Note: the PDK is modified. The flow below ran on ASAP7 with modified .lib files, in which the cells' delays, pin capacitances and power were randomly rescaled. The results are therefore not those of the original ASAP7. The other PDK files (.lef, .gds, wire RC) are unchanged.

File: src/rtl/sr_ctrl_pkg.sv
// Shared definitions for the gated SR latch bank controller.
//   sr_state_t : sequencing FSM states
//   OP_*       : command opcodes (set / clear)
//   SRC_*      : requester identifiers reported on done_src
//   max_int    : elaboration-time helper for sizing counters
package sr_ctrl_pkg;

  typedef enum logic [2:0] {
    IDLE   = 3'd0,
    SETUP  = 3'd1,
    PULSE  = 3'd2,
    HOLD   = 3'd3,
    SETTLE = 3'd4,
    CHECK  = 3'd5
  } sr_state_t;

  localparam logic OP_SET = 1'b1;
  localparam logic OP_CLR = 1'b0;

  localparam logic SRC_A = 1'b0;
  localparam logic SRC_B = 1'b1;

  function automatic int max_int(input int a, input int b);
    return (a > b) ? a : b;
  endfunction

endpackage

File: src/rtl/rr_arb2.sv
// Two-way round-robin arbiter.
//   clk, rst : clock and synchronous active-high reset
//   req      : request vector, bit 0 = A, bit 1 = B
//   advance  : a granted handshake completed this cycle
//   grant    : one-hot (or zero) combinational grant
// When both request, the side not served last wins; after reset A wins.
module rr_arb2 (
  input  logic       clk,
  input  logic       rst,
  input  logic [1:0] req,
  input  logic       advance,
  output logic [1:0] grant
);

  // High when B was the most recently served requester.
  logic last_b;

  always_ff @(posedge clk) begin
    if (rst) begin
      last_b <= 1'b1;
    end else if (advance) begin
      last_b <= grant[1];
    end
  end

  always_comb begin
    grant    = 2'b00;
    grant[0] = req[0] & (~req[1] | last_b);
    grant[1] = req[1] & (~req[0] | ~last_b);
  end

endmodule

File: src/rtl/sr_latch_ctrl.sv
// Controller for a bank of N gated SR latches.
//   a_valid/a_op/a_idx/a_ready : requester A command handshake (op 1=set)
//   b_valid/b_op/b_idx/b_ready : requester B command handshake
//   latch_s/latch_r/latch_en   : per-latch S, R and gate drives (registered)
//   q_in                       : latch Q readback
//   busy                       : FSM not idle
//   done/done_src/err          : completion pulse, its requester, its status
//   err_sticky                 : any err since reset
// Each command runs SETUP -> PULSE -> HOLD -> SETTLE -> CHECK; an index
// beyond the bank skips straight to CHECK and reports err.
module sr_latch_ctrl
  import sr_ctrl_pkg::*;
#(
  parameter int N          = 4,
  parameter int PULSE_CYC  = 2,
  parameter int SETTLE_CYC = 1,
  localparam int IDX_W     = (N > 1) ? $clog2(N) : 1
) (
  input  logic             clk,
  input  logic             rst,
  input  logic             a_valid,
  input  logic             a_op,
  input  logic [IDX_W-1:0] a_idx,
  output logic             a_ready,
  input  logic             b_valid,
  input  logic             b_op,
  input  logic [IDX_W-1:0] b_idx,
  output logic             b_ready,
  output logic [N-1:0]     latch_s,
  output logic [N-1:0]     latch_r,
  output logic [N-1:0]     latch_en,
  input  logic [N-1:0]     q_in,
  output logic             busy,
  output logic             done,
  output logic             done_src,
  output logic             err,
  output logic             err_sticky
);

  localparam int CNT_MAX = max_int(PULSE_CYC, SETTLE_CYC);
  localparam int CNT_W   = (CNT_MAX > 1) ? $clog2(CNT_MAX) : 1;
  localparam logic [IDX_W:0] N_LIM = (IDX_W + 1)'(N);

  sr_state_t        state, state_nxt;
  logic [CNT_W-1:0] cnt, cnt_nxt;

  logic [1:0]       grant;
  logic             accept;
  logic             sel_op, sel_src, sel_bad;
  logic [IDX_W-1:0] sel_idx;

  logic             cmd_op, cmd_src, cmd_bad;
  logic [IDX_W-1:0] cmd_idx;

  // Command as seen by the cycle being entered (fresh on accept).
  logic             op_n, src_n, bad_n, q_bit;
  logic [IDX_W-1:0] idx_n;

  logic [N-1:0]     s_nxt, r_nxt, en_nxt;
  logic             done_nxt, err_nxt;

  rr_arb2 u_arb (
    .clk     (clk),
    .rst     (rst),
    .req     ({b_valid, a_valid}),
    .advance (accept),
    .grant   (grant)
  );

  assign a_ready = (state == IDLE) & grant[0];
  assign b_ready = (state == IDLE) & grant[1];
  assign accept  = a_ready | b_ready;

  assign sel_src = grant[1];
  assign sel_op  = grant[1] ? b_op  : a_op;
  assign sel_idx = grant[1] ? b_idx : a_idx;
  assign sel_bad = ({1'b0, sel_idx} >= N_LIM);

  assign op_n  = accept ? sel_op  : cmd_op;
  assign src_n = accept ? sel_src : cmd_src;
  assign bad_n = accept ? sel_bad : cmd_bad;
  assign idx_n = accept ? sel_idx : cmd_idx;

  // Command register: data only, qualified by accept.
  always_ff @(posedge clk) begin
    if (accept) begin
      cmd_op  <= sel_op;
      cmd_src <= sel_src;
      cmd_bad <= sel_bad;
      cmd_idx <= sel_idx;
    end
  end

  always_ff @(posedge clk) begin
    if (rst) begin
      state <= IDLE;
      cnt   <= '0;
    end else begin
      state <= state_nxt;
      cnt   <= cnt_nxt;
    end
  end

  always_comb begin
    state_nxt = state;
    cnt_nxt   = cnt;
    unique case (state)
      IDLE: begin
        if (accept) begin
          state_nxt = sel_bad ? CHECK : SETUP;
        end
      end
      SETUP: begin
        state_nxt = PULSE;
        cnt_nxt   = CNT_W'(PULSE_CYC - 1);
      end
      PULSE: begin
        if (cnt == '0) begin
          state_nxt = HOLD;
        end else begin
          cnt_nxt = cnt - 1'b1;
        end
      end
      HOLD: begin
        state_nxt = SETTLE;
        cnt_nxt   = CNT_W'(SETTLE_CYC - 1);
      end
      SETTLE: begin
        if (cnt == '0) begin
          state_nxt = CHECK;
        end else begin
          cnt_nxt = cnt - 1'b1;
        end
      end
      CHECK:   state_nxt = IDLE;
      default: state_nxt = IDLE;
    endcase
  end

  // Outputs are decoded from the state being entered so that the
  // registered lines line up with the FSM state cycle for cycle.
  always_comb begin
    s_nxt    = '0;
    r_nxt    = '0;
    en_nxt   = '0;
    q_bit    = 1'b0;
    done_nxt = (state_nxt == CHECK);
    if (!bad_n) begin
      q_bit = q_in[idx_n];
      if (state_nxt inside {SETUP, PULSE, HOLD}) begin
        s_nxt[idx_n] = op_n;
        r_nxt[idx_n] = ~op_n;
      end
      if (state_nxt == PULSE) begin
        en_nxt[idx_n] = 1'b1;
      end
    end
    err_nxt = done_nxt & (bad_n | (q_bit != op_n));
  end

  always_ff @(posedge clk) begin
    if (rst) begin
      latch_s    <= '0;
      latch_r    <= '0;
      latch_en   <= '0;
      busy       <= 1'b0;
      done       <= 1'b0;
      done_src   <= SRC_A;
      err        <= 1'b0;
      err_sticky <= 1'b0;
    end else begin
      latch_s    <= s_nxt;
      latch_r    <= r_nxt;
      latch_en   <= en_nxt;
      busy       <= (state_nxt != IDLE);
      done       <= done_nxt;
      err        <= err_nxt;
      err_sticky <= err_sticky | err_nxt;
      if (done_nxt) begin
        done_src <= src_n;
      end
    end
  end

endmodule

File: config.mk
export PLATFORM = asap7
export DESIGN_NAME = sr_latch_ctrl
export DESIGN_NICKNAME = d
export VERILOG_FILES = /design/src/rtl/sr_ctrl_pkg.sv /design/src/rtl/rr_arb2.sv /design/src/rtl/sr_latch_ctrl.sv
export SDC_FILE = /design/constraint.sdc
export NUM_CORES = 1
export LEC_CHECK = 0
export ABC_AREA = 1
export BUFFER_PORTS_ARGS = -buffer_cell BUFx2_ASAP7_75t_R
export CAP_MARGIN = 20
export CORE_MARGIN = 0.5
export CORE_UTILIZATION = 45
export CORNER = WC
export CTS_BUF_LIST = BUFx4_ASAP7_75t_R
export CTS_CLUSTER_DIAMETER = 50
export DETAILED_ROUTE_END_ITERATION = 8
export PLACE_DENSITY = 0.68
export SLEW_MARGIN = 20
export SYNTH_ARGS = -nofsm -noshare
export SYNTH_HDL_FRONTEND = slang
export SYNTH_SLANG_ARGS = --single-unit
export WC_NLDM_LIB_FILES = /design/modified/asap7sc7p5t_AO_RVT_SS_nldm_211120.lib /design/modified/asap7sc7p5t_INVBUF_RVT_SS_nldm_220122.lib /design/modified/asap7sc7p5t_OA_RVT_SS_nldm_211120.lib /design/modified/asap7sc7p5t_SIMPLE_RVT_SS_nldm_211120.lib /design/modified/asap7sc7p5t_SEQ_RVT_SS_nldm_220123.lib
File: constraint.sdc
# times in ps, capacitances in fF
create_clock -name clk -period 355 [get_ports clk]
set_input_delay 35.5 -clock clk [delete_from_list [all_inputs] [get_ports clk]]
set_output_delay 35.5 -clock clk [all_outputs]
set_load 1 [all_outputs]
File: asap7_excerpts/config.mk
# Excerpt of asap7/config.mk
# The design's config.mk overrides what is set with ?=.
export DONT_USE_CELLS          = *x1p*_ASAP7* *xp*_ASAP7*
export DONT_USE_CELLS          += SDF* ICG*
export IO_PLACER_H             ?= M4
export IO_PLACER_V             ?= M5
export MIN_ROUTING_LAYER       ?= M2
export MIN_CLK_ROUTING_LAYER   ?= M4
export MAX_ROUTING_LAYER       ?= M7
File: asap7_excerpts/tech.lef
# Excerpt of asap7/lef/asap7_tech_1x_201209.lef
LAYER M1
  TYPE ROUTING ;
  DIRECTION VERTICAL ;
  PITCH 0.036 ;
  WIDTH 0.018 ;
END M1
LAYER M2
  TYPE ROUTING ;
  DIRECTION HORIZONTAL ;
  WIDTH 0.018 ;
  PITCH 0.045 0.036 ;
END M2
LAYER M3
  TYPE ROUTING ;
  DIRECTION VERTICAL ;
  PITCH 0.036 ;
  WIDTH 0.018 ;
END M3
LAYER M4
  TYPE ROUTING ;
  DIRECTION HORIZONTAL ;
  PITCH 0.048 ;
  WIDTH 0.024 ;
END M4
LAYER M5
  TYPE ROUTING ;
  DIRECTION VERTICAL ;
  PITCH 0.048 ;
  WIDTH 0.024 ;
END M5
LAYER M6
  TYPE ROUTING ;
  DIRECTION HORIZONTAL ;
  PITCH 0.064 ;
  WIDTH 0.032 ;
END M6
LAYER M7
  TYPE ROUTING ;
  DIRECTION VERTICAL ;
  PITCH 0.064 ;
  WIDTH 0.032 ;
  TYPE ROUTING ;
  DIRECTION VERTICAL ;
END M7
# Excerpt of asap7/lef/asap7sc7p5t_28_R_1x_220121a.lef
SITE asap7sc7p5t
  CLASS CORE ;
  SIZE 0.054 BY 0.270 ;
END asap7sc7p5t
File: asap7_excerpts/setRC.tcl
# Excerpt of asap7/setRC.tcl
# kohm/um and fF/um, for estimates until the routed wires are extracted.
set_layer_rc -layer M2 -resistance 4.62311E-02 -capacitance 1.84542E-01
set_layer_rc -layer M3 -resistance 3.63251E-02 -capacitance 1.53955E-01
set_layer_rc -layer M4 -resistance 2.03083E-02 -capacitance 1.89434E-01
set_layer_rc -layer M5 -resistance 1.93005E-02 -capacitance 1.71593E-01
set_layer_rc -layer M6 -resistance 1.18619E-02 -capacitance 1.76146E-01
set_layer_rc -layer M7 -resistance 1.25311E-02 -capacitance 1.47030E-01
set_wire_rc -signal -resistance 3.23151E-02 -capacitance 1.73323E-01
set_wire_rc -clock -resistance 5.13971E-02 -capacitance 1.44549E-01
File: asap7_excerpts/modified/cells.lib
/* modified .lib (not the original values) */
/* An excerpt, not the whole library; the values are the modified ones that the flow read. It holds,
   for a selection of cell families, the type with the most total area after synthesis of run 1.
   Some cells of the worst setup path after layout of run 1 are included. Some of that path's arcs
   have their delay table, with only the index points near the path's slews and loads. The other
   tables are samples, cut to their first index points. All files have the units and conditions of
   the first. Everything else is left out. */
/* /design/modified/asap7sc7p5t_AO_RVT_SS_nldm_211120.lib (modified) */
library (asap7sc7p5t_AO_RVT_SS_nldm_211120) {
  delay_model : table_lookup;
  capacitive_load_unit (1,ff);
  leakage_power_unit : "1pW";
  time_unit : "1ps";
  voltage_unit : "1V";
  nom_voltage : 0.63;
  lu_table_template (delay_template_7x7_x1) {
    variable_1 : input_net_transition;
    variable_2 : total_output_net_capacitance;
  }
  cell (AOI21x1_ASAP7_75t_R) {
    area : 0.11664;
    leakage_power () {
      value : 3527.1;
    }
    pin (Y) {
      direction : output;
      function : "(!A1 * !B) + (!A2 * !B)";
      timing () {
        related_pin : "A1";
        timing_sense : negative_unate;
        timing_type : combinational;
        cell_rise (delay_template_7x7_x1) {
          index_1 ("10, 20");
          index_2 ("5.76, 11.52");
          values ( \
            "29.8645, 52.5017", \
            "31.4695, 54.1411" \
          );
        }
      }
      timing () {
        related_pin : "A2";
        timing_sense : negative_unate;
        timing_type : combinational;
        cell_rise (delay_template_7x7_x1) {
          index_1 ("10, 20, 40");
          index_2 ("1.44, 2.88");
          values ( \
            "12.9439, 18.6371", \
            "14.5352, 20.2623", \
            "17.4823, 23.3855" \
          );
        }
      }
    }
    pin (A1) {
      direction : input;
      capacitance : 0.833855;
      rise_capacitance : 0.826856;
      fall_capacitance : 0.833855;
    }
    pin (A2) {
      direction : input;
      capacitance : 0.717135;
      rise_capacitance : 0.717135;
      fall_capacitance : 0.715313;
    }
    pin (B) {
      direction : input;
      capacitance : 0.863743;
      rise_capacitance : 0.863743;
      fall_capacitance : 0.862034;
    }
  }
}
/* /design/modified/asap7sc7p5t_INVBUF_RVT_SS_nldm_220122.lib (modified) */
library (asap7sc7p5t_INVBUF_RVT_SS_nldm_211120) {
  lu_table_template (delay_template_7x7_x1) {
    variable_1 : input_net_transition;
    variable_2 : total_output_net_capacitance;
  }
  power_lut_template (power_template_7x7_x1) {
    variable_1 : input_transition_time;
    variable_2 : total_output_net_capacitance;
  }
  cell (BUFx2_ASAP7_75t_R) {
    area : 0.0729;
    leakage_power () {
      value : 1904.76;
    }
    pin (Y) {
      direction : output;
      function : "A";
      timing () {
        related_pin : "A";
        timing_sense : positive_unate;
        timing_type : combinational;
        cell_rise (delay_template_7x7_x1) {
          index_1 ("5, 10");
          index_2 ("1.44, 2.88, 5.76");
          values ( \
            "14.4002, 17.5258, 23.2256", \
            "15.5195, 18.6591, 24.3002" \
          );
        }
      }
    }
    pin (A) {
      direction : input;
      capacitance : 0.5065;
      rise_capacitance : 0.5065;
      fall_capacitance : 0.506375;
    }
  }
  cell (INVx1_ASAP7_75t_R) {
    area : 0.04374;
    leakage_power () {
      value : 1209.24;
    }
    pin (Y) {
      direction : output;
      function : "!A";
      internal_power () {
        related_pin : "A";
        rise_power (power_template_7x7_x1) {
          index_1 ("5, 10, 20");
          index_2 ("0.72, 1.44");
          values ( \
            "0.0776615, 0.0788604", \
            "0.0754415, 0.0771503", \
            "0.0728977, 0.0740791" \
          );
        }
      }
    }
    pin (A) {
      direction : input;
      capacitance : 0.451437;
      rise_capacitance : 0.451437;
      fall_capacitance : 0.450927;
    }
  }
  cell (INVx3_ASAP7_75t_R) {
    area : 0.0729;
    pin (Y) {
      direction : output;
      function : "!A";
      timing () {
        related_pin : "A";
        timing_sense : negative_unate;
        timing_type : combinational;
        cell_fall (delay_template_7x7_x1) {
          index_1 ("10, 20, 40, 80, 160");
          index_2 ("1.44, 2.88, 5.76");
          values ( \
            "7.55083, 9.59856, 13.8127", \
            "9.9866, 12.8043, 17.1896", \
            "13.3159, 17.3706, 23.3404", \
            "17.7932, 23.3992, 32.0522", \
            "23.8951, 31.7112, 43.8312" \
          );
        }
      }
    }
    pin (A) {
      direction : input;
      capacitance : 1.28089;
      rise_capacitance : 1.28089;
      fall_capacitance : 1.27904;
    }
  }
}
/* /design/modified/asap7sc7p5t_OA_RVT_SS_nldm_211120.lib (modified) */
library (asap7sc7p5t_OA_RVT_SS_nldm_211120) {
  lu_table_template (delay_template_7x7_x1) {
    variable_1 : input_net_transition;
    variable_2 : total_output_net_capacitance;
  }
  cell (OA21x2_ASAP7_75t_R) {
    area : 0.10206;
    leakage_power () {
      value : 4641.96;
    }
    pin (Y) {
      direction : output;
      function : "(A1 * B) + (A2 * B)";
      timing () {
        related_pin : "A1";
        timing_sense : positive_unate;
        timing_type : combinational;
        cell_rise (delay_template_7x7_x1) {
          index_1 ("5, 10, 20");
          index_2 ("1.44, 2.88");
          values ( \
            "24.7618, 29.5196", \
            "26.0173, 30.7817", \
            "28.8482, 33.5898" \
          );
        }
      }
    }
    pin (A1) {
      direction : input;
      capacitance : 0.507875;
      rise_capacitance : 0.503248;
      fall_capacitance : 0.507875;
    }
    pin (A2) {
      direction : input;
      capacitance : 0.537495;
      rise_capacitance : 0.537495;
      fall_capacitance : 0.536724;
    }
    pin (B) {
      direction : input;
      capacitance : 0.526292;
      rise_capacitance : 0.526292;
      fall_capacitance : 0.520292;
    }
  }
}
/* /design/modified/asap7sc7p5t_SIMPLE_RVT_SS_nldm_211120.lib (modified) */
library (asap7sc7p5t_SIMPLE_RVT_SS_nldm_211120) {
  lu_table_template (delay_template_7x7_x1) {
    variable_1 : input_net_transition;
    variable_2 : total_output_net_capacitance;
  }
  power_lut_template (power_template_7x7_x1) {
    variable_1 : input_transition_time;
    variable_2 : total_output_net_capacitance;
  }
  cell (AND2x2_ASAP7_75t_R) {
    area : 0.08748;
    leakage_power () {
      value : 3229.6;
    }
    pin (Y) {
      direction : output;
      function : "(A * B)";
      timing () {
        related_pin : "A";
        timing_sense : positive_unate;
        timing_type : combinational;
        cell_rise (delay_template_7x7_x1) {
          index_1 ("5, 10");
          index_2 ("1.44, 2.88, 5.76");
          values ( \
            "26.6317, 31.9717, 41.3769", \
            "27.9737, 33.3111, 42.7229" \
          );
        }
      }
    }
    pin (A) {
      direction : input;
      capacitance : 0.357997;
      rise_capacitance : 0.357997;
      fall_capacitance : 0.349723;
    }
    pin (B) {
      direction : input;
      capacitance : 0.39231;
      rise_capacitance : 0.39191;
      fall_capacitance : 0.39231;
    }
  }
  cell (NAND2x1_ASAP7_75t_R) {
    area : 0.08748;
    leakage_power () {
      value : 1203.48;
    }
    pin (Y) {
      direction : output;
      function : "(!A) + (!B)";
      timing () {
        related_pin : "A";
        timing_sense : negative_unate;
        timing_type : combinational;
        cell_rise (delay_template_7x7_x1) {
          index_1 ("5, 10");
          index_2 ("0.72, 1.44");
          values ( \
            "12.8318, 16.9005", \
            "14.2412, 18.345" \
          );
        }
      }
    }
    pin (A) {
      direction : input;
      capacitance : 0.850907;
      rise_capacitance : 0.850907;
      fall_capacitance : 0.821026;
    }
    pin (B) {
      direction : input;
      capacitance : 0.850488;
      rise_capacitance : 0.850404;
      fall_capacitance : 0.850488;
    }
  }
  cell (NOR2x1_ASAP7_75t_R) {
    area : 0.08748;
    leakage_power () {
      value : 1744.76;
    }
    pin (Y) {
      direction : output;
      function : "(!A * !B)";
      internal_power () {
        related_pin : "B";
        rise_power (power_template_7x7_x1) {
          index_1 ("5, 10, 20");
          index_2 ("0.72, 1.44, 2.88");
          values ( \
            "0.161157, 0.163502, 0.16479", \
            "0.156836, 0.159649, 0.162003", \
            "0.15335, 0.155639, 0.159152" \
          );
        }
      }
    }
    pin (A) {
      direction : input;
      capacitance : 0.629937;
      rise_capacitance : 0.611772;
      fall_capacitance : 0.629937;
    }
    pin (B) {
      direction : input;
      capacitance : 0.640288;
      rise_capacitance : 0.640288;
      fall_capacitance : 0.639134;
    }
  }
  cell (NOR2x2_ASAP7_75t_R) {
    area : 0.1458;
    pin (Y) {
      direction : output;
      function : "(!A * !B)";
      timing () {
        related_pin : "B";
        timing_sense : negative_unate;
        timing_type : combinational;
        cell_rise (delay_template_7x7_x1) {
          index_1 ("20, 40");
          index_2 ("1.44, 2.88");
          values ( \
            "15.1771, 19.5471", \
            "18.8759, 24.6399" \
          );
        }
        cell_fall (delay_template_7x7_x1) {
          index_1 ("40, 80");
          index_2 ("1.44, 2.88, 5.76");
          values ( \
            "18.8952, 23.6514, 31.0303", \
            "25.5402, 32.1801, 42.3724" \
          );
        }
      }
    }
    pin (A) {
      direction : input;
      capacitance : 1.21279;
      rise_capacitance : 1.17822;
      fall_capacitance : 1.21279;
    }
    pin (B) {
      direction : input;
      capacitance : 1.29124;
      rise_capacitance : 1.29124;
      fall_capacitance : 1.28955;
    }
  }
  cell (OR3x1_ASAP7_75t_R) {
    area : 0.08748;
    leakage_power () {
      value : 1502.17;
    }
    pin (Y) {
      direction : output;
      function : "(A) + (B) + (C)";
    }
    pin (A) {
      direction : input;
      capacitance : 0.52172;
      rise_capacitance : 0.52172;
      fall_capacitance : 0.521017;
    }
    pin (B) {
      direction : input;
      capacitance : 0.485358;
      rise_capacitance : 0.479094;
      fall_capacitance : 0.485358;
    }
    pin (C) {
      direction : input;
      capacitance : 0.485853;
      rise_capacitance : 0.477365;
      fall_capacitance : 0.485853;
    }
  }
  cell (OR4x2_ASAP7_75t_R) {
    area : 0.11664;
    pin (Y) {
      direction : output;
      function : "(A) + (B) + (C) + (D)";
      timing () {
        related_pin : "A";
        timing_sense : positive_unate;
        timing_type : combinational;
        cell_fall (delay_template_7x7_x1) {
          index_1 ("5, 10, 20");
          index_2 ("2.88, 5.76, 11.52");
          values ( \
            "50.6768, 58.7872, 71.7533", \
            "51.0695, 59.1754, 72.1538", \
            "52.2791, 60.391, 73.3579" \
          );
        }
      }
    }
    pin (A) {
      direction : input;
      capacitance : 0.524785;
      rise_capacitance : 0.524785;
      fall_capacitance : 0.522062;
    }
    pin (B) {
      direction : input;
      capacitance : 0.48238;
      rise_capacitance : 0.476904;
      fall_capacitance : 0.48238;
    }
    pin (C) {
      direction : input;
      capacitance : 0.480126;
      rise_capacitance : 0.473669;
      fall_capacitance : 0.480126;
    }
    pin (D) {
      direction : input;
      capacitance : 0.497121;
      rise_capacitance : 0.488243;
      fall_capacitance : 0.497121;
    }
  }
}
/* /design/modified/asap7sc7p5t_SEQ_RVT_SS_nldm_220123.lib (modified) */
library (asap7sc7p5t_SEQ_RVT_SS_nldm_220123) {
  lu_table_template (delay_template_7x7) {
    variable_1 : input_net_transition;
    variable_2 : total_output_net_capacitance;
  }
  power_lut_template (passive_power_template_7x1) {
    variable_1 : input_transition_time;
  }
  cell (DFFHQNx1_ASAP7_75t_R) {
    area : 0.2916;
    leakage_power () {
      value : 4659.4;
    }
    pin (QN) {
      direction : output;
      function : "IQN";
      timing () {
        related_pin : "CLK";
        timing_sense : non_unate;
        timing_type : rising_edge;
        cell_rise (delay_template_7x7) {
          index_1 ("20, 40");
          index_2 ("1.44, 2.88, 5.76");
          values ( \
            "72.9905, 84.1273, 102.92", \
            "79.0409, 90.1775, 108.967" \
          );
        }
      }
    }
    pin (CLK) {
      direction : input;
      capacitance : 0.366243;
      rise_capacitance : 0.366185;
      fall_capacitance : 0.366243;
      internal_power () {
        when : "(!D * !QN)";
        fall_power (passive_power_template_7x1) {
          index_1 ("5, 10, 20");
          values ( \
            "0.500945, 0.498611, 0.494063" \
          );
        }
      }
    }
    pin (D) {
      direction : input;
      capacitance : 0.430275;
      rise_capacitance : 0.430275;
      fall_capacitance : 0.425299;
    }
    ff (IQN,IQNN) {
      clocked_on : "CLK";
      next_state : "!D";
    }
  }
}
The following results are with the modified .lib, not the original.
Cells and area after synthesis of run 1, for the excerpt's cell types
Instances and area
  DFFHQNx1: number 27, area 7.873 sq um
  INVx1: number 42, area 1.837 sq um
  NOR2x1: number 21, area 1.837 sq um
  AOI21x1: number 12, area 1.400 sq um
  NOR2x2: number 6, area 0.875 sq um
  NAND2x1: number 8, area 0.700 sq um
  OA21x2: number 5, area 0.510 sq um
  OR3x1: number 5, area 0.437 sq um
  INVx3: number 4, area 0.292 sq um
  AND2x2: number 3, area 0.262 sq um
  OR4x2: number 1, area 0.117 sq um
  BUFx2: number 1, area 0.073 sq um
  other types (8): number 20, area 2.114 sq um
  all cells: number 155, area 18.327 sq um

Slew, load and delay along the final worst setup path of run 1
With extracted wires. A load is pins plus wire; the timer also models wire resistance, so a delay can differ from the table's value at that load.
Start of the path
  path kind: reg2reg
  clock arrival at the launching flip-flop: 43.3 ps
Arcs
  DFFHQNx1: arc CLK to QN, edges rise to rise, input wire delay 0.0 ps, input slew 21.7 ps, output load 2.10 fF, arc delay 78.5 ps
  INVx3: arc A to Y, edges rise to fall, input wire delay 0.2 ps, input slew 43.2 ps, output load 2.55 fF, arc delay 16.8 ps
  AOI21x1: arc A2 to Y, edges fall to rise, input wire delay 0.1 ps, input slew 17.3 ps, output load 2.57 fF, arc delay 18.5 ps
  INVx3: arc A to Y, edges rise to fall, input wire delay 0.2 ps, input slew 29.5 ps, output load 4.04 fF, arc delay 16.9 ps
  AOI21x1: arc A1 to Y, edges fall to rise, input wire delay 0.2 ps, input slew 18.8 ps, output load 8.02 fF, arc delay 39.8 ps
  NOR2x2: arc B to Y, edges rise to fall, input wire delay 0.7 ps, input slew 79.1 ps, output load 2.12 fF, arc delay 28.4 ps
  OR3x1: arc C to Y, edges fall to fall, input wire delay 0.2 ps, input slew 28.0 ps, output load 1.54 fF, arc delay 38.2 ps
  OR4x2: arc A to Y, edges fall to fall, input wire delay 0.1 ps, input slew 19.4 ps, output load 5.53 fF, arc delay 59.4 ps
  NOR2x2: arc B to Y, edges fall to rise, input wire delay 0.6 ps, input slew 36.1 ps, output load 0.60 fF, arc delay 15.0 ps
End of the path
  arrival time: 357.2 ps
  required time: 382.5 ps
  path slack: 25.3 ps

The following results are with the modified .lib, not the original.
==> results of run 1 <==
flip-flops by register name (all words and copies together), names as in the netlist:
register	cells
latch_en	4
latch_r	4
latch_s	4
state	3
cmd_idx	2
busy	1
cmd_bad	1
cmd_op	1
cmd_src	1
cnt	1
done	1
done_src	1
err	1
err_sticky	1
u_arb.last_b	1
worst max-delay path, stage by stage (launching register included):
cell and delay, ps:
DFFHQNx1 78, INVx3 17, AOI21x1 19, INVx3 17, AOI21x1 40, NOR2x2 28, OR3x1 38, OR4x2 59
NOR2x2 15
area by class of cell:
class / instances / area, um^2
fillers: 215 / 16.8
multi-input cells: 77 / 8.02
flip-flops and latches: 27 / 7.87
repair buffers: 33 / 2.41
inverters: 50 / 2.36
well taps: 46 / 1.34
clock buffers: 3 / 0.306
clock inverters: 1 / 0.0875
where the power goes:
group	total (W)	switching [W]	internal [W]
clock network	0.0000303	0.0000182	0.0000121
logic	0.0000937	0.0000541	0.0000394
registers	0.000110	0.00000454	0.000106
layout by cell type (no fill, tap or decap):
master	count
INVx1	42
AND2x2	3
OA21x2	5
AOI21x1	12
BUFx2	33
INVx2	4
INVx4	1
INVx3	4
NAND2x2	2
OR3x1	5
OR4x2	1
NAND3x1	1
AO21x1	4
NAND2x1	8
AOI211x1	2
OR2x2	1
DFFHQNx1	27
AND3x1	2
BUFx4	3
OAI21x1	4
NOR2x2	6
NOR2x1	21
layer usage:
layer  routed length [um]  vias to the layer above
M4                     20                       14
M1                      -                      524
M5                     10                        0
M6                      0                        0
M7                      0                        -
M3                    121                       45
M2                     99                      566
stage by stage:
stage	util (%)	power [W]	std cells	hold WS, ps
after global routing	57.1	0.000244	237	10.3
after global placement	56.1	0.000207	233	58.3
final	57.1	0.000234	237	9.43
after detailed placement	56.1	0.000208	233	58.7
after floorplan	-	0.000190	155	32.5
after CTS	57.1	0.000236	237	9.30
worst max path at each step:
stage | startpoint | endpoint | slack (ps) | cells past startpoint
after global routing | u_arb.last_b$_SDFFE_PP1P_ | latch_en[1]$_SDFF_PP0_ | 10 | 8
after CTS | u_arb.last_b$_SDFFE_PP1P_ | latch_en[1]$_SDFF_PP0_ | 24 | 8
after detailed placement | u_arb.last_b$_SDFFE_PP1P_ | latch_en[1]$_SDFF_PP0_ | 21 | 8
after global placement | u_arb.last_b$_SDFFE_PP1P_ | latch_en[1]$_SDFF_PP0_ | 29 | 8
after floorplan | u_arb.last_b$_SDFFE_PP1P_ | latch_en[0]$_SDFF_PP0_ | 39 | 8
final | u_arb.last_b$_SDFFE_PP1P_ | latch_en[2]$_SDFF_PP0_ | 25 | 8
cells by family after synthesis:
logic type / Yosys count
buffers and inverters: 51
flip-flops: 27
AND/OR/NAND/NOR: 50
AO/OA/AOI/OAI: 27
==> results.yml, run 1 <==
detailed_routing:
  routed_wl_um: 251
  dr.pass1.iters: 2
  drcViolationCount: 0
  via_per_inst: 4.85
  routedWlPerCell_um: 1.06
  ant_nets: 0
  vias: 1149
  drt_iter0_markers: 19
floorplanning:
  initial_core_util_pct: 46.7
  dieArea_um2: 54.5
  die_w_um: 7.38
  core_area_um2: 39.2
  rows: 23
  io_pins: 33
  die_h_um: 7.38
hold_path:
  holdCritPathClass: "in2reg"
  min_to: "done$_SDFF_PP0_"
  hold_start: "rst"
  worstHoldPathCells: 2
sta:
  tightest_slew_ps: 79.1
  setup_tns_ps: 0
  post-route-period-util_pct: 92.9
  relSlewSlack_pct: 75.3
  rsz0062_at_grt: "no"
  min_period_ps: 330
  finClkSkew_ps: 2.62
  finalHoldViolCount: 0
  fin_ws_ps: 25.3
  max_clock_freq_mhz: 3030
  setup_viol: 0
  finalMaxSlewViolations: 0
run:
  cap_violations: 0
finish:
  syn2layout_area_growth_pct: 22.2
  fin_area_um2: 22.4
  layout-drive-gt1-share_pct: 33.0
  insertedDiodeCount: 0
  nets: 206
setup_path:
  critPathCaptureType: "flip-flop"
  r2r_start: "u_arb.last_b$_SDFFE_PP1P_"
  r2r_slack_ps: 25
  r2r_end: "latch_en[2]$_SDFF_PP0_"
  required_ps: 383
  start_kind: "flip-flop"
  path_class: "reg2reg"
  crit_fanout: 9
  reg2reg_depth: 8
  critPathArrivalTime_ps: 357
logic_synthesis:
  synthArstFlopShare_pct: 0
  synth_compound_area_share_pct: 16.8
  synth_top_area_cell: "DFFHQNx1"
  ys_top_cells_by_count: "42 x INVx1, 27 x DFFHQNx1, 21 x NOR2x1, 12 x AOI21x1, 8 x NAND2x1"
  ys_top_cells_by_area: "DFFHQNx1 43%, INVx1 10%, NOR2x1 10%, AOI21x1 7.6%, NOR2x2 4.8%"
  synth.avg_cell_area_um2: 0.118
  synth_ff_type: "DFFHQNx1"
  synth_top_area_share_pct: 43.0
  synth.net_count: 169
  ys_ff_latch: 27
  syn_area_um2: 18.3
  synth_warnings: 1
  synthAdderAreaFrac_pct: 0
  synth_comb_area_leader: "simple AND/OR/NAND/NOR gates"
  synth_simple_gate_area_share_pct: 27.0
  seq_area_frac_synth_pct: 43.0
  syn_inst: 155
  synthXorXnorAreaFrac_pct: 0
  synth_cell_types: 20
  synth_most_common_cell: "INVx1"
clock_network:
  htree_levels: 1
  cts.path.max_buffers: 2
  clock-root-buffer: "BUFx4"
  cts-buffers-inserted: 3
  postCtsSetupBuffers: 0
  clock_latency_ps: 44
  cts_hold_buf: 0
  clkTransAtPathRegs_ps: 22
  cts_sinks: 27
  cts_resized: 0
  cts_tree: "built"
grt:
  m3_usage_pct: 13.3
  grtUsageTotal_pct: 6.55
  grt_max_degree: 17
  grt_pass1_vias: 1159
  busiest_layer: "M2"
  gr-total-overflow: 0
  m4_usage_pct: 2.26
  grt_use_m2_pct: 14.2
  grt_pass1_wl_um: 449
placed_design:
  place.gp.congestion: 0.504
  io_buffers: 32
  placed_cell_area_um2: 22.0
  post-place-ws_ps: 20.7
  hpwl_um: 225
power:
  power_density_nw_per_um2: 10500
  vdd_drop_max_mv: 3.88
  p_leak_nw: 371
run_status:
  run_status: "finished clean"
(Power assumes the default switching activity.)
==> inputs of run 2 (changes only) <==
- RECOVER_POWER: not set -> 100
The following results are with the modified .lib, not the original.
==> run 2 against run 1 <==
Clock power is essentially flat. Clock-buffer cell count unchanged. First-iteration DRC count shrank 37%. Die area did not move. Non-clock buffer count unchanged. Cell count did not move.
==> results.yml, run 2 (same netlist as run 1, synthesis figures left out) <==
setup_path:
  critPathCaptureType: "flip-flop"
  slowest_delay_ps: 72
  reg2reg_depth: 8
  r2r_start: "u_arb.last_b$_SDFFE_PP1P_"
  path_class: "reg2reg"
  r2r_slack_ps: 23
  critical-path-slowest-cell: "DFFHQNx1"
  critPathArrivalTime_ps: 360
  crit_chain: "INVx1 > AOI21x1 > INVx3 > AOI21x1 > NOR2x2 > OR3x1 > OR4x2 > NOR2x2"
  start_kind: "flip-flop"
  required_ps: 383
  r2r_end: "latch_en[2]$_SDFF_PP0_"
  crit_fanout: 9
floorplanning:
  core_area_um2: 39.2
  die_w_um: 7.38
  io_pins: 33
  rows: 23
  die_h_um: 7.38
  initial_core_util_pct: 46.7
  dieArea_um2: 54.5
power:
  internal-power_w: 0.000156
  vdd_drop_max_mv: 3.86
  p_leak_nw: 369
  p_comb_share_pct: 39.6
  clkPwrFrac_pct: 13.0
  switchingPower_w: 0.0000756
  power_density_nw_per_um2: 10400
  switching_share_pct: 32.5
  seq_power_share_pct: 47.3
detailed_routing:
  routedWlPerCell_um: 1.05
  drt_iter0_markers: 12
  drcViolationCount: 0
  routed_wl_um: 250
  via_per_inst: 4.84
  dr.pass1.iters: 2
  ant_nets: 0
  vias: 1146
sta:
  fin_ws_ps: 22.8
  finClkSkew_ps: 2.73
  rsz0062_at_grt: "no"
  setup_tns_ps: 0
  relSlewSlack_pct: 75.2
  finalMaxSlewViolations: 0
  max_clock_freq_mhz: 3010
  tightest_slew_ps: 79.3
  post-route-period-util_pct: 93.6
  setup_viol: 0
  min_period_ps: 332
  finalHoldViolCount: 0
hold_path:
  min_to: "state[2]$_SDFF_PP0_"
  holdCritPathClass: "in2reg"
  worstHoldPathCells: 2
  hold_start: "rst"
finish:
  insertedDiodeCount: 0
  syn2layout_area_growth_pct: 21.6
  reg.largest.list: "latch_en (4), latch_r (4), latch_s (4)"
  fin_util_pct: 56.8
  final_common_cell: "INVx1"
  nets: 206
  final_cells: 237
  layout_common_cells: "44 x INVx1, 33 x BUFx2, 27 x DFFHQNx1, 21 x NOR2x1, 12 x AOI21x1"
  layout-drive-gt1-share_pct: 31.4
grt:
  grt_max_degree: 17
  gr-total-overflow: 0
  grtUsageTotal_pct: 6.55
  grt_pass1_wl_um: 449
  grt_pass1_vias: 1159
clock_network:
  cts.path.max_buffers: 2
  clkTransAtPathRegs_ps: 21
  cts_hold_buf: 0
  htree_levels: 1
  clock-root-buffer: "BUFx4"
  cts_sinks: 27
  cts-buffers-inserted: 3
  postCtsSetupBuffers: 0
  cts_tree: "built"
  clock_latency_ps: 44
  cts_resized: 0
placed_design:
  hpwl_um: 225
  io_buffers: 32
  placed_cells: 233
  post-place-ws_ps: 20.7
  place.gp.congestion: 0.504
run:
  cap_violations: 0
run_status:
  run_status: "finished clean"
[run 2: changes by cell type in the layout (fill, tap and decap cells not counted)]
cell     change
INVx1        +2
INVx2        -1
INVx3        -1
NAND2x1      +1
NAND2x2      -1
[run 2: cell type report]
class	count	area (um^2)
tap	46	1.34
clock buffer	3	0.306
multi-input combinational	77	7.96
sequential	27	7.87
timing repair buffer	33	2.41
inverter	50	2.32
fill	218	16.9
clock inverter	1	0.0875
[run 2: how the worst max path moves through the flow]
| stage | slack, ps | end | start |
|---|---|---|---|
| floorplan | 39 | latch_en[0]$_SDFF_PP0_ | u_arb.last_b$_SDFFE_PP1P_ |
| global placement | 29 | latch_en[1]$_SDFF_PP0_ | u_arb.last_b$_SDFFE_PP1P_ |
| detailed placement | 21 | latch_en[1]$_SDFF_PP0_ | u_arb.last_b$_SDFFE_PP1P_ |
| CTS | 24 | latch_en[1]$_SDFF_PP0_ | u_arb.last_b$_SDFFE_PP1P_ |
| global route | 7 | latch_en[1]$_SDFF_PP0_ | u_arb.last_b$_SDFFE_PP1P_ |
| finish | 23 | latch_en[2]$_SDFF_PP0_ | u_arb.last_b$_SDFFE_PP1P_ |
[run 2: worst max-delay path: cells and delay by family, from the launching register on]
family | cells | cell delay (ps)
AO/OA/AOI/OAI | 2 | 60
AND/OR/NAND/NOR | 4 | 141
buffers and inverters | 2 | 41
flip-flops | 1 | 72
[run 2: per-layer routing]
layer  GRT usage [%]  wire, um  share of wire, %
M4              2.26        20               8.0
M2              14.2        99                40
M5              2.14        10               4.0
M7                 0         0                 0
M6                 0         0                 0
M3              13.3       120                48
[run 2: power by group through the flow]
stage | Clock, W | Sequential [W] | Combinational [W]
after floorplan | 0 | 0.000112 | 0.0000779
after global placement | 0 | 0.000113 | 0.0000938
after detailed placement | 0 | 0.000113 | 0.0000947
after CTS | 0.0000312 | 0.000110 | 0.0000949
after global routing | 0.0000331 | 0.000110 | 0.0000985
final | 0.0000303 | 0.000110 | 0.0000921
[run 2: through the flow]
stage	total power, W	hold WS, ps	cell area, um^2
global placement	0.000207	58.3	22.0
detailed placement	0.000208	58.7	22.0
global route	0.000242	10.3	22.3
CTS	0.000236	9.30	22.4
finish	0.000232	9.60	22.3
floorplan	0.000190	32.5	18.3
